===== src/rtl/reflet_interrupt_source.sv =====
// -----------------------------------------------------------------------------
// reflet_interrupt_source
//
// Front end for the four external interrupt lines feeding the CPU interrupt
// controller. Each channel is synchronised (2 flops), glitch filtered, and then
// either latched as a rising-edge request (edge channels) or passed straight
// through (level channels). Edge requests that arrive while the same channel is
// still pending are reported on the sticky lost flags.
//
// Parameters:
//   edge_mask    bit c = 1: channel c is rising-edge triggered and latched
//                bit c = 0: channel c is level triggered
//   filter_len   consecutive disagreeing cycles before the filtered value
//                follows the synchronised pin (0 = no filtering)
//   filter_width width of each per-channel filter counter
//
// Ports:
//   clk         system clock
//   reset       asynchronous active-low reset
//   enable      global enable; low freezes filter, pending and lost state
//   irq_in      raw asynchronous pins, bit 0 = channel 0 = highest priority
//   int_mask    controller mask; selects which channel an acceptance clears
//   cpu_int     controller takes an interrupt this cycle
//   lost_clear  synchronous clear of all lost flags (works with enable low)
//   ext_int     interrupt requests to the controller
//   lost        sticky per-channel overrun flags
//
// Handshake: ext_int[c] is a request that stays asserted until accepted. An
// acceptance happens in a cycle with enable=1 and cpu_int=1, and it applies to
// the lowest channel c with ext_int[c] & int_mask[c]; that channel's pending
// request is dropped at the end of that cycle unless a new edge arrives in the
// same cycle. Level channels ignore acceptance entirely.
// -----------------------------------------------------------------------------
module reflet_interrupt_source #(
   parameter logic [3:0] edge_mask    = 4'b1111,
   parameter int         filter_len   = 2,
   parameter int         filter_width = 4
) (
   input  logic       clk,
   input  logic       reset,
   input  logic       enable,
   input  logic [3:0] irq_in,
   input  logic [3:0] int_mask,
   input  logic       cpu_int,
   input  logic       lost_clear,
   output logic [3:0] ext_int,
   output logic [3:0] lost
);

   localparam logic [filter_width-1:0] FLEN = filter_width'(filter_len);

   logic [3:0]              s1;
   logic [3:0]              s2;
   logic [3:0]              f;
   logic [filter_width-1:0] cnt [4];
   logic [3:0]              pending;
   logic [3:0]              lost_q;

   logic [3:0] load;      // filter output takes the synchronised value
   logic [3:0] rise;      // filter output goes 0 -> 1 this cycle
   logic [3:0] qual;      // channels eligible for acceptance
   logic [3:0] acc;       // one-hot accepted channel (or zero)
   logic [3:0] lost_set;

   always_comb begin
      load = '0;
      rise = '0;
      for (int c = 0; c < 4; c++) begin
         load[c] = enable && (s2[c] != f[c]) && (cnt[c] == FLEN);
         rise[c] = load[c] & s2[c];
      end
      qual     = (enable && cpu_int) ? (ext_int & int_mask) : 4'b0000;
      // Isolate the lowest set bit: channel 0 has the highest priority.
      acc      = qual & (~qual + 4'd1);
      lost_set = edge_mask & rise & pending & ~acc;
   end

   // Outputs come straight from flops; no combinational path from irq_in.
   assign ext_int = (edge_mask & pending) | (~edge_mask & f);
   assign lost    = lost_q;

   always_ff @(posedge clk or negedge reset) begin
      if (!reset) begin
         s1      <= '0;
         s2      <= '0;
         f       <= '0;
         pending <= '0;
         lost_q  <= '0;
         for (int c = 0; c < 4; c++) begin
            cnt[c] <= '0;
         end
      end else begin
         // The synchroniser keeps sampling while frozen so a pin change made
         // during enable=0 is seen by the filter as soon as enable returns.
         s1 <= irq_in;
         s2 <= s1;

         if (enable) begin
            for (int c = 0; c < 4; c++) begin
               if (s2[c] == f[c] || load[c]) begin
                  cnt[c] <= '0;
               end else begin
                  cnt[c] <= cnt[c] + 1'b1;
               end
            end
            f <= (f & ~load) | (s2 & load);
            // A new edge wins over a same-cycle acceptance on the channel.
            pending <= edge_mask & (rise | (pending & ~acc));
         end

         if (lost_clear) begin
            lost_q <= '0;
         end else if (enable) begin
            lost_q <= lost_q | lost_set;
         end
      end
   end

endmodule


===== config.mk =====
export PLATFORM = ihp-sg13g2
export DESIGN_NAME = reflet_interrupt_source
export DESIGN_NICKNAME = d
export VERILOG_FILES = /design/src/rtl/reflet_interrupt_source.sv
export SDC_FILE = /design/constraint.sdc
export NUM_CORES = 1
export LEC_CHECK = 0
export BUFFER_PORTS_ARGS = -buffer_cell sg13g2_buf_2
export CAP_MARGIN = 20
export CORE_MARGIN = 20
export CORE_UTILIZATION = 56
export CTS_CLUSTER_DIAMETER = 200
export DETAILED_ROUTE_END_ITERATION = 7
export GPL_ROUTABILITY_DRIVEN = 1
export GPL_TIMING_DRIVEN = 0
export MAX_ROUTING_LAYER = Metal4
export PLACE_DENSITY = 0.8
export SETUP_SLACK_MARGIN = 0.02
export SLEW_MARGIN = 25
export SYNTH_ARGS = -nofsm -noshare
export SYNTH_HDL_FRONTEND = slang
export SYNTH_SLANG_ARGS = --single-unit

===== constraint.sdc =====
create_clock -name clk -period 1.1 [get_ports clk]
set_input_delay 0 -clock clk [delete_from_list [all_inputs] [get_ports clk]]
set_output_delay 0 -clock clk [all_outputs]
set_load 0.02 [all_outputs]

==> summary.txt, run 1 <==
Outcome
  • Outcome: completed

Timing
  • Crit path time final: 1.003 ns
  • RSZ-0062 raised after global routing: false
  • Fmax: 0.9966 GHz
  • Clock skew: around 0.0050 ns
  • Max-fanout violation count: 0
  • Final hold viol count: 0
  • Worst-margin pin slew: 0.2379 ns
  • Count of final setup violators: 0
  • Period Utilization, post-route: 91.22%
  • Post-layout worst setup margin: 0.09656 ns
  • Max-slew headroom: 90.51%
  • Fin. max-slew vios: 0

Clock tree
  • Skew-Pair Late Insertion Delay: 0.22 ns
  • Sink Count: 36
  • CTS Buffer Depth: 2
  • CTS tree: built
  • H-tree lvl count: 3
  • Setup Fix Bufs, Post-CTS: 0
  • Hold-fix buffers at CTS: 5
  • PostCTS Resize Cnt: 0
  • Worst-path clk slew: approximately 0.04 ns
  • Clock root cell: buf_4
  • Num CTS Buffers: 9

Logic synthesis
  • Avg Inst Size Synth: 19.77 um2
  • Multiplexer share of the synthesized area: 2.497%
  • Share of the synthesized area in the top cell type: 60.68%
  • Syn Nets: 160
  • XOR/XNOR Fraction of Synth Area: 7.990%
  • Main combinational cell family by area after synthesis: simple AND/OR/NAND/NOR gates
  • Cell Area, Synth: 0.002907 mm2
  • Area leader, netlist: dfrbpq_1
  • Largest cells by area after synthesis: dfrbpq_1 (61%), xor2_1 (5.5%), nand4_1 (3.4%), nor2_1 (3.2%), nand2_1 (2.7%)
  • Post-synthesis compound-gate area fraction: 6.989%
  • Post-synthesis cell count: 147
  • Synthesized flop and latch total: 36
  • Simple-gate share of the synthesized area: 19.91%
  • Yosys cell types: 26
  • Sequential share of the synthesized area: 60.68%
  • Syn. warnings: 1

Critical path
  • Startpoint types: register
  • CP max FO: 6
  • Critical path type: reg -> reg
  • Depth of the worst register-to-register path: 4
  • Max stage delay cell, worst path: dfrbpq_1
  • Max stage delay on crit path: 0.24 ns
  • Crit-path cells: nor2b_2, nand3_1, or3_1, o21ai_1
  • CP Data Required Time: 1.19 ns
  • WP data arrival: 1.09 ns
  • Crit end category: register

Worst hold path
  • Hold path depth: 3
  • Hold WC Path Type: in -> reg

Cells and area
  • # diodes: 0
  • Layout area overhead: 16.29%
  • Fillers: 216
  • Storage element area: 0.001764 mm2
  • Final instance area: 0.003380 mm2
  • Core Util, Final: 69.46%
  • Nets: 204
  • Fraction of layout cells with a size suffix above 1: about 17%
  • Multi-input logic area: 0.001087 mm2

Floorplanning
  • Core Footprint: 0.004866 mm2
  • Initial Util: 59.73%
  • Std cell rows: 18
  • Die width: approximately 110 um
  • Chip height: 112.0 um
  • Tap Count: 0
  • Io pins: 21
  • Die area: 0.01255 mm2

Global routing
  • First-pass GRT wire length: 7610 um
  • Vias in the first global route: 1265
  • Largest net degree at the start of global routing: 9
  • GRT Overall Usage: between 7 and 8%
  • Grt ovf: 0
  • Initial antenna violation count: 0

Place
  • PortBufs: 20
  • Placed inst area: 0.003146 mm2
  • Hpwl dp: roughly 3600 um
  • Final Wtd Congestion: between 0.6 and 0.7
  • Pre-CTS setup slack: -0.003175 ns

Routing
  • Number of DRC markers in iteration 0: 29
  • Vias per inst: 6.130
  • DRC: 0
  • Final wirelength: 4748 um
  • Vias: 1183
  • DR WL/cell: roughly 25 um
  • Routed Antenna Nets: 0
  • First-pass DRT Iterations: 4

Pwr
  • Power Total: 3.705 mW
  • Pwr dens: 1096 mW/mm2
  • Worst vdd ir: 0.006149 V
  • Leak: 114.2 nW

Flow run
  • Max-cap viol count: 0
## power breakdown
part / internal [mW] / switching [mW]
registers: 2.21 / 0.226
logic: 0.335 / 0.325
clock network: 0.310 / 0.294
total: 2.86 / 0.845
## synthesized netlist by cell type
library cell / number
dfrbpq_1: 36
nor2_1: 13
nand2_1: 11
xor2_1: 11
nand4_1: 9
o21ai_1: 8
inv_1: 7
nand3_1: 6
a21o_1: 5
a21oi_1: 5
nand2b_1: 5
xnor2_1: 5
and2_1: 4
mux2_1: 4
a22oi_1: 2
buf_2: 2
nand3b_1: 2
nor2b_1: 2
nor3_1: 2
or3_1: 2
and4_1: 1
nor2b_2: 1
nor4_1: 1
nor4_2: 1
or2_1: 1
or4_1: 1
## worst paths after layout
| kind | slack, ns | to | from |
|---|---|---|---|
| max | 0.1 | lost[1]$_DFFE_PN0P_ | cnt[9]$_DFFE_PN0P_ |
| max in group asynchronous | 0.54 | cnt[10]$_DFFE_PN0P_ | reset |
| max reg2reg | 0.1 | lost[1]$_DFFE_PN0P_ | cnt[9]$_DFFE_PN0P_ |
| min | 0.05 | ext_int[3]$_DFFE_PN0P_ | int_mask[3] |
| min in group asynchronous | 0.12 | lost[3]$_DFFE_PN0P_ | reset |
| min reg2reg | 0.20 | s2[0]$_DFF_PN0_ | s1[0]$_DFF_PN0_ |
## critical path: cells and delay by family, from the launching register on
| kind | cells | cell delay (ns) |
|---|---|---|
| DFF | 1 | 0.24 |
| AOI/OAI and AO/OA | 1 | 0.08 |
| and+or+nand+nor | 3 | 0.55 |
## metrics by stage
step / TNS [ns] / cells / hold WS, ns
finish: 0 / 193 / 0.05437
global route: 0 / 193 / 0.03792
CTS: 0 / 193 / 0.04312
detailed placement: -0.003175 / 175 / 0.09096
global placement: 0 / 167 / 0.09085
floorplan: 0 / 147 / 0.03223
## layout by cell type (no fill, tap or decap), types with 6 or more instances in the layout
master    synthesis  layout
buf_1             0       8
buf_2             2      22
buf_4             0       9
dfrbpq_1         36      36
inv_1             7      11
nand2_1          11      11
nand3_1           6       6
nand4_1           9       9
nor2_1           13      13
o21ai_1           8       8
xor2_1           11      11
## flip-flops by register name, indices dropped and copies added, names as in the netlist
| signal | cells |
|---|---|
| cnt | 16 |
| ext_int | 4 |
| f | 4 |
| lost | 4 |
| s1 | 4 |
| s2 | 4 |
## cells by family (layout without fill, tap and decap cells)
family,count (synthesis),count (layout)
simple gates,62,62
flops,36,36
compound gates,20,20
xor+xnor,16,16
buf+inv,9,55
mux,4,4
## final cells by class
class	count	share of cell area [%]
sequential	36	52.17
multi-input combinational	102	32.15
timing repair buffer	33	9.501
clock buffer	9	3.865
inverter	7	1.127
clock inverter	4	0.6441
buffer	2	0.5368
## layer usage
layer	vias up	wire (um)	GRT usage [%]
Metal5	-	0	-
Metal4	0	88	0
Metal3	17	2084	8.864
Metal2	538	2575	14.68
Metal1	628	-	-
No activity file was read; power rests on OpenSTA's default activity.
==> inputs of run 2 (changes only) <==
--- a/config.mk
+++ b/config.mk
@@ -8,13 +8,13 @@
 export BUFFER_PORTS_ARGS = -buffer_cell sg13g2_buf_2
 export CAP_MARGIN = 20
 export CORE_MARGIN = 20
-export CORE_UTILIZATION = 56
+export CORE_UTILIZATION = 51
 export CTS_CLUSTER_DIAMETER = 200
 export DETAILED_ROUTE_END_ITERATION = 7
 export GPL_ROUTABILITY_DRIVEN = 1
 export GPL_TIMING_DRIVEN = 0
 export MAX_ROUTING_LAYER = Metal4
-export PLACE_DENSITY = 0.8
+export PLACE_DENSITY = 0.77
 export SETUP_SLACK_MARGIN = 0.02
 export SLEW_MARGIN = 25
 export SYNTH_ARGS = -nofsm -noshare
==> constraint.sdc (replaced) <==
create_clock -name clk -period 0.85 [get_ports clk]
set_input_delay 0 -clock clk [delete_from_list [all_inputs] [get_ports clk]]
set_output_delay 0 -clock clk [all_outputs]
set_load 0.02 [all_outputs]
==> run 2 against run 1 <==
Net effect: setup slack got worse by 0.094 ns; combinational power is 52% higher; first-iteration DRC count increased by 76%; count of clock-buffer cells in the layout did not move; global-route usage is 1.2 points lower; cell count is 6.2% higher; die area grew 6.3%; largest cell class unchanged; highest routed layer unchanged.
==> summary.txt, run 2 (synthesis gave the netlist of run 1 again) <==
Cells and area
  • Commonest cells after routing, fill and taps aside: dfrbpq_1 (26), buf_2 (25), buf_1 (17)
  • Fin cells: 205 (+6.2%)
  • Max reg flops: 16 (unchanged)
  • Fraction of layout cells with a size suffix above 1: 26.83% (+9.7 points)
  • Final instance area: 0.003533 mm2 (+4.5%)
  • Commonest non-fill, non-tap cell in the layout: dfrbpq_1
  • Layout area overhead: 21.54%
  • Core Util, Final: 65.69% (-3.8 points)
  • Nets: 216 (+5.9%)
  • Top reg by flops: cnt
  • # diodes: 0 (unchanged)

Routing
  • DRC: 0 (unchanged)
  • Vias per inst: 6.190 (+0.99%)
  • Final wirelength: 4675 um (-1.5%)
  • Number of DRC markers in iteration 0: 51 (+76%)
  • Routed Metal3 length: 2130 um (+2.2%)
  • Metal2 WL: 2411 um (-6.4%)
  • Vias: 1269 (+7.3%)
  • Routed Antenna Nets: 0 (unchanged)
  • DR WL/cell: 22.80 um (-7.3%)
  • First-pass DRT Iterations: 4 (unchanged)
  • DR WL Metal4: 133 um (+51%)

Floorplanning
  • Die area: 0.01334 mm2 (+6.3%)
  • Die width: 115.5 um (+3.1%)
  • Std cell rows: 19 (+1)
  • Chip height: 115.5 um (+3.1%)
  • Core Footprint: 0.005378 mm2 (+11%)
  • Io pins: 21 (unchanged)
  • Tap Count: 0 (unchanged)
  • Initial Util: 54.05% (-5.7 points)

Global routing
  • Vias in the first global route: 1183 (-6.5%)
  • GR peak layer: Metal2
  • GRT Overall Usage: 6.786% (-1.2 points)
  • Metal2 Use GR: 12.50% (-2.2 points)
  • Largest net degree at the start of global routing: 9 (unchanged)
  • Initial antenna violation count: 0 (unchanged)
  • Grt ovf: 0 (unchanged)
  • First-pass GRT wire length: 7236 um (-4.9%)
  • Metal3 usage: 7.585% (-1.3 points)
  • Global Route Metal4 Usage: 0% (unchanged)

Timing
  • Worst-margin pin slew: 0.2299 ns (-0.008055 ns)
  • Max-slew headroom: 90.83% (+0.32 points)
  • Period Utilization, post-route: 99.75% (+8.5 points)
  • Crit path time final: 0.8479 ns (-0.1555 ns)
  • RSZ-0062 raised after global routing: true
  • Clock skew: 0.003175 ns (-0.001823 ns)
  • Count of final setup violators: 0 (unchanged)
  • Fmax: 1.179 GHz (+18%)
  • Max-fanout violation count: 0 (unchanged)
  • Fin. max-slew vios: 0 (unchanged)
  • Final hold viol count: 0 (unchanged)
  • Setup TNS: 0 ns (unchanged)

Critical path
  • Crit end category: register
  • Startpoint types: register
  • Critical path type: reg -> reg
  • CP max FO: 3 (-3)
  • WP data arrival: 0.95 ns (-0.14 ns)
  • Worst reg2reg startpoint: cnt[14]$_DFFE_PN0P_
  • R2R setup slack: 0.002 ns (-0.09 ns)
  • Worst R2R End: cnt[14]$_DFFE_PN0P_
  • CP Data Required Time: 0.95 ns (-0.24 ns)
  • Depth of the worst register-to-register path: 4 (unchanged)

Clock tree
  • H-tree lvl count: 3 (unchanged)
  • CTS tree: built
  • Clock root cell: buf_4
  • Worst-path clk slew: 0.04 ns (about the same)
  • Skew-Pair Late Insertion Delay: 0.22 ns (about the same)
  • CTS Buffer Depth: 2 (unchanged)
  • Num CTS Buffers: 9 (unchanged)
  • Sink Count: 36 (unchanged)

Flow run
  • Max-cap viol count: 0 (unchanged)

Pwr
  • Leak: 136.6 nW (+20%)
  • Pwr dens: 1395 mW/mm2 (+27%)
  • Worst vdd ir: 0.01282 V (+110%)
  • Power Total: 4.929 mW (+33%)

Place
  • Hpwl dp: 3448 um (-4.1%)
  • PortBufs: 20 (unchanged)
  • Final Wtd Congestion: 0.6681 (+5.0%)
  • Placed Instances: 175 (unchanged)
  • Placed inst area: 0.003146 mm2 (unchanged)

Worst hold path
  • Hold WC Path Type: in -> reg
  • Hold path depth: 3 (unchanged)
  • Hold Startpoint: int_mask[3]
  • Hold EP: ext_int[3]$_DFFE_PN0P_

Outcome
  • Outcome: completed
run 2: cell types whose count changed in the layout (fill, tap and decap cells not counted), sizes merged:
| cell | change |
|---|---|
| buf | +12 |
run 2: worst max path at each step:
stage / from / endpoint / cells past startpoint
6_report: cnt[14]$_DFFE_PN0P_ / cnt[14]$_DFFE_PN0P_ / 4
5_1_grt: cnt[14]$_DFFE_PN0P_ / cnt[15]$_DFFE_PN0P_ / 4
4_1_cts: cnt[9]$_DFFE_PN0P_ / f[1]$_DFFE_PN0P_ / 4
3_5_place_dp: enable / cnt[13]$_DFFE_PN0P_ / 8
3_3_place_gp: cnt[9]$_DFFE_PN0P_ / lost[1]$_DFFE_PN0P_ / 4
2_1_floorplan: cnt[9]$_DFFE_PN0P_ / lost[1]$_DFFE_PN0P_ / 4
run 2: report_power, final:
group / internal (mW) / switching (mW)
Combinational: 0.505 / 0.498
Sequential: 2.90 / 0.258
Clock: 0.401 / 0.371
Total: 3.80 / 1.13
run 2: area by class of cell:
cell class / instances / area [um2]
clock inverter: 4 / 21.77
inverter: 7 / 38.10
clock buffer: 9 / 130.6
buffer: 2 / 18.14
timing repair buffer: 45 / 413.7
sequential: 36 / 1782
fill: 250 / 1845
multi-input combinational: 102 / 1129
run 2: per-layer routing:
layer   vias to the layer above  part of all wire (%)
Metal5                        -                     0
Metal4                        0                   2.8
Metal3                       24                    46
Metal2                      598                    52
Metal1                      647                     -
run 2: what timing repair did:
item,in CTS,in global routing
setup buffers,3,9
hold endpoints to repair,6,0
resized for setup,6,15
pin swaps,3,15
setup endpoints to repair,15,23
hold buffers,5,0
run 2: worst max-delay path, cell delays in order (launching register included):
cell and delay, ns:
dfrbpq_2 0.19, or3_1 0.18, o21ai_1 0.16, and2_2 0.17, nor2_2 0.03
run 2: per-stage QoR:
| stage | setup WS, ns | hold slack, ns |
|---|---|---|
| after floorplan | 0.02868 | 0.03223 |
| after global placement | -0.03774 | 0.09100 |
| after detailed placement | -0.3009 | 0.09121 |
| after CTS | 0.02006 | 0.02907 |
| after global routing | -0.03586 | 0.01772 |
| final | 0.002088 | 0.03789 |
==> inputs of run 3 (changes only) <==
--- a/config.mk
+++ b/config.mk
@@ -8,13 +8,14 @@
 export BUFFER_PORTS_ARGS = -buffer_cell sg13g2_buf_2
 export CAP_MARGIN = 20
 export CORE_MARGIN = 20
-export CORE_UTILIZATION = 51
+export CORE_UTILIZATION = 60
 export CTS_CLUSTER_DIAMETER = 200
 export DETAILED_ROUTE_END_ITERATION = 7
 export GPL_ROUTABILITY_DRIVEN = 1
 export GPL_TIMING_DRIVEN = 0
 export MAX_ROUTING_LAYER = Metal4
-export PLACE_DENSITY = 0.77
+export PLACE_DENSITY = 0.91
+export RECOVER_POWER = 50
 export SETUP_SLACK_MARGIN = 0.02
 export SLEW_MARGIN = 25
 export SYNTH_ARGS = -nofsm -noshare
==> constraint.sdc (replaced) <==
create_clock -name clk -period 1.1 [get_ports clk]
set_input_delay 0 -clock clk [delete_from_list [all_inputs] [get_ports clk]]
set_output_delay 0 -clock clk [all_outputs]
set_load 0.02 [all_outputs]
==> run 3 against run 2 <==
Net effect: sequential share of layout area rose by 2.3 points; register-to-register slack improved by 0.14 ns; count of clock-buffer cells in the layout did not move; sequential cell count did not move; total power fell by 28%; global-route usage rose by 0.72 points; highest routed layer unchanged; combinational power fell by 32%; utilization rose by 9.6 points; hold slack got worse by 0.0093 ns; routed wire length fell by 3.2%.
==> summary.txt, run 3 (synthesis gave the netlist of run 1 again) <==
Routing
  • DR WL/cell: 23.32 um (+2.3%)
  • First-pass DRT Iterations: 4 (unchanged)
  • Vias per inst: 6.186 (about the same)
  • Routed Antenna Nets: 0 (unchanged)
  • Number of DRC markers in iteration 0: 65 (+27%)
  • DRC: 0 (unchanged)
  • Vias: 1200 (-5.4%)
  • Final wirelength: 4525 um (-3.2%)

Floorplanning
  • Chip height: 109.6 um (-5.1%)
  • Std cell rows: 17 (-2)
  • Tap Count: 0 (unchanged)
  • Io pins: 21 (unchanged)
  • Initial Util: 65.44% (+11 points)
  • Die area: 0.01201 mm2 (-9.9%)
  • Core Footprint: 0.004442 mm2 (-17%)
  • Die width: 109.6 um (-5.1%)

Clock tree
  • Sink Count: 36 (unchanged)
  • PostCTS Resize Cnt: 0 (-6)
  • Worst-path clk slew: 0.06 ns (+0.02 ns)
  • Skew-Pair Late Insertion Delay: 0.23 ns (about the same)
  • CTS tree: built
  • CTS Buffer Depth: 2 (unchanged)
  • Clock root cell: buf_2
  • H-tree lvl count: 3 (unchanged)
  • Num CTS Buffers: 9 (unchanged)

Cells and area
  • Final instance area: 0.003346 mm2 (-5.3%)
  • # diodes: 0 (unchanged)
  • Max reg flops: 16 (unchanged)
  • Top reg by flops: cnt
  • Multi-input logic area: 0.001087 mm2 (-3.7%)
  • Layout area overhead: 15.11%
  • Fillers: 174 (-30%)
  • Core Util, Final: 75.33% (+9.6 points)
  • Fraction of layout cells with a size suffix above 1: 17.53% (-9.3 points)
  • Storage element area: 0.001764 mm2 (-1.0%)
  • Commonest non-fill, non-tap cell in the layout: dfrbpq_1
  • Commonest cells after routing, fill and taps aside: dfrbpq_1 (36), buf_2 (31), nor2_1 (13)
  • Nets: 205 (-5.1%)

Timing
  • Fmax: 1.047 GHz (-11%)
  • Post-layout worst setup margin: 0.1446 ns (+0.1425 ns)
  • Fin. max-slew vios: 0 (unchanged)
  • Period Utilization, post-route: 86.85% (-13 points)
  • Setup TNS: 0 ns (unchanged)
  • Hold_ws: 0.02855 ns (-0.009335 ns)
  • Max-fanout violation count: 0 (unchanged)
  • Count of final setup violators: 0 (unchanged)
  • RSZ-0062 raised after global routing: false
  • Worst-margin pin slew: 0.2461 ns (+0.01617 ns)
  • Clock skew: 0.006544 ns (+0.003369 ns)
  • Max-slew headroom: 90.19% (-0.64 points)
  • Final hold viol count: 0 (unchanged)
  • Crit path time final: 0.9554 ns (+0.1075 ns)

Critical path
  • Depth of the worst register-to-register path: 5 (+1)
  • Startpoint types: register
  • CP max FO: 6 (+3)
  • Crit end category: register
  • Max stage delay on crit path: 0.24 ns (+0.05 ns)
  • Crit-path cells: nor2b_2, nand3_1, buf_4, or3_1, o21ai_1
  • CP Data Required Time: 1.21 ns (+0.26 ns)
  • Worst R2R End: lost[1]$_DFFE_PN0P_
  • Worst reg2reg startpoint: cnt[9]$_DFFE_PN0P_
  • Critical path type: reg -> reg
  • R2R setup slack: 0.14 ns (+0.14 ns)
  • WP data arrival: 1.06 ns (+0.11 ns)
  • Max stage delay cell, worst path: dfrbpq_1
  • Crit path buffers/inverters: 1 (+1)
  • Top delay family on crit path: simple AND/OR/NAND/NOR gates

Pwr
  • Switching Fraction: 23.40% (+0.53 points)
  • P_int: 2.720 mW (-28%)
  • Worst vdd ir: 0.009031 V (-30%)
  • Clock Power Share: 12.7% (-3.0 points)
  • Seq pwr share: 68.2% (+4.2 points)
  • Comb pwr share: 19.1% (-1.3 points)
  • Leak: 91.00 nW (-33%)
  • Net Sw Power: 0.8309 mW (-26%)
  • Pwr dens: 1061 mW/mm2 (-24%)

Global routing
  • Vias in the first global route: 1233 (+4.2%)
  • GRT Overall Usage: 7.504% (+0.72 points)
  • First-pass GRT wire length: 7214 um (-0.30%)
  • Largest net degree at the start of global routing: 9 (unchanged)
  • Grt ovf: 0 (unchanged)
  • Initial antenna violation count: 0 (unchanged)

Place
  • Final Wtd Congestion: 0.6315 (-5.5%)
  • Hpwl dp: 3277 um (-4.9%)
  • Placed inst area: 0.003139 mm2 (-0.23%)
  • Pre-CTS setup slack: -0.009882 ns (+0.2910 ns)
  • PortBufs: 20 (unchanged)

Worst hold path
  • Hold path depth: 3 (unchanged)
  • Hold Startpoint: int_mask[3]
  • Hold WC Path Type: in -> reg
  • Hold EP: ext_int[3]$_DFFE_PN0P_

Flow run
  • Max-cap viol count: 0 (unchanged)

Outcome
  • Outcome: completed
[run 3: changes by cell type in the layout (fill, tap and decap cells not counted), sizes merged]
cell,before,now
buf,51,40
[run 3: timing repair]
item,in CTS,in global routing
setup endpoints to repair,0,1
hold buffers,5,0
hold endpoints to repair,8,0
setup buffers,0,2
[run 3: through the flow]
step | total power [mW] | std cells
6_report | 3.551 | 194
5_1_grt | 3.699 | 194
4_1_cts | 3.548 | 192
3_5_place_dp | 3.087 | 174
3_3_place_gp | 3.026 | 167
2_1_floorplan | 2.870 | 147
[run 3: worst max path at each step]
| stage | cells after the start | slack, ns | startpoint | to |
|---|---|---|---|---|
| 4_1_cts | 4 | 0.08 | cnt[9]$_DFFE_PN0P_ | lost[1]$_DFFE_PN0P_ |
| 5_1_grt | 5 | 0.09 | cnt[9]$_DFFE_PN0P_ | lost[1]$_DFFE_PN0P_ |
| 2_1_floorplan | 4 | 0.27 | cnt[9]$_DFFE_PN0P_ | lost[1]$_DFFE_PN0P_ |
| 3_5_place_dp | 8 | -0.01 | enable | cnt[5]$_DFFE_PN0P_ |
| 6_report | 5 | 0.14 | cnt[9]$_DFFE_PN0P_ | lost[1]$_DFFE_PN0P_ |
| 3_3_place_gp | 4 | 0.21 | cnt[9]$_DFFE_PN0P_ | lost[1]$_DFFE_PN0P_ |
[run 3: routing by layer]
metal	global-route usage, %	wire, um	up-vias
Metal2	14.06	2367	550
Metal3	8.217	2050	23
Metal5	-	0	-
Metal4	0	106	0
Metal1	-	-	627
[run 3: worst min-delay path: cells and delay by family]
kind | cells | cell delay [ns]
buffers and inverters | 1 | 0.06
AO/OA/AOI/OAI | 1 | 0.10
AND/OR/NAND/NOR | 1 | 0.04
[run 3: power groups by stage]
stage | clock network [mW] | logic [mW] | registers (mW)
2_1_floorplan | 0 | 0.438 | 2.43
3_3_place_gp | 0 | 0.601 | 2.43
3_5_place_dp | 0 | 0.639 | 2.45
4_1_cts | 0.466 | 0.666 | 2.42
5_1_grt | 0.510 | 0.739 | 2.45
6_report | 0.452 | 0.677 | 2.42
[run 3: area by class of cell]
class                           count  area share, %
Buffer                              2         0.5423
Clock buffer                        9          2.440
Clock inverter                      4         0.6508
Inverter                            7          1.139
Multi-Input combinational cell    102          32.48
Sequential cell                    36          52.71
Timing Repair Buffer               34          10.03
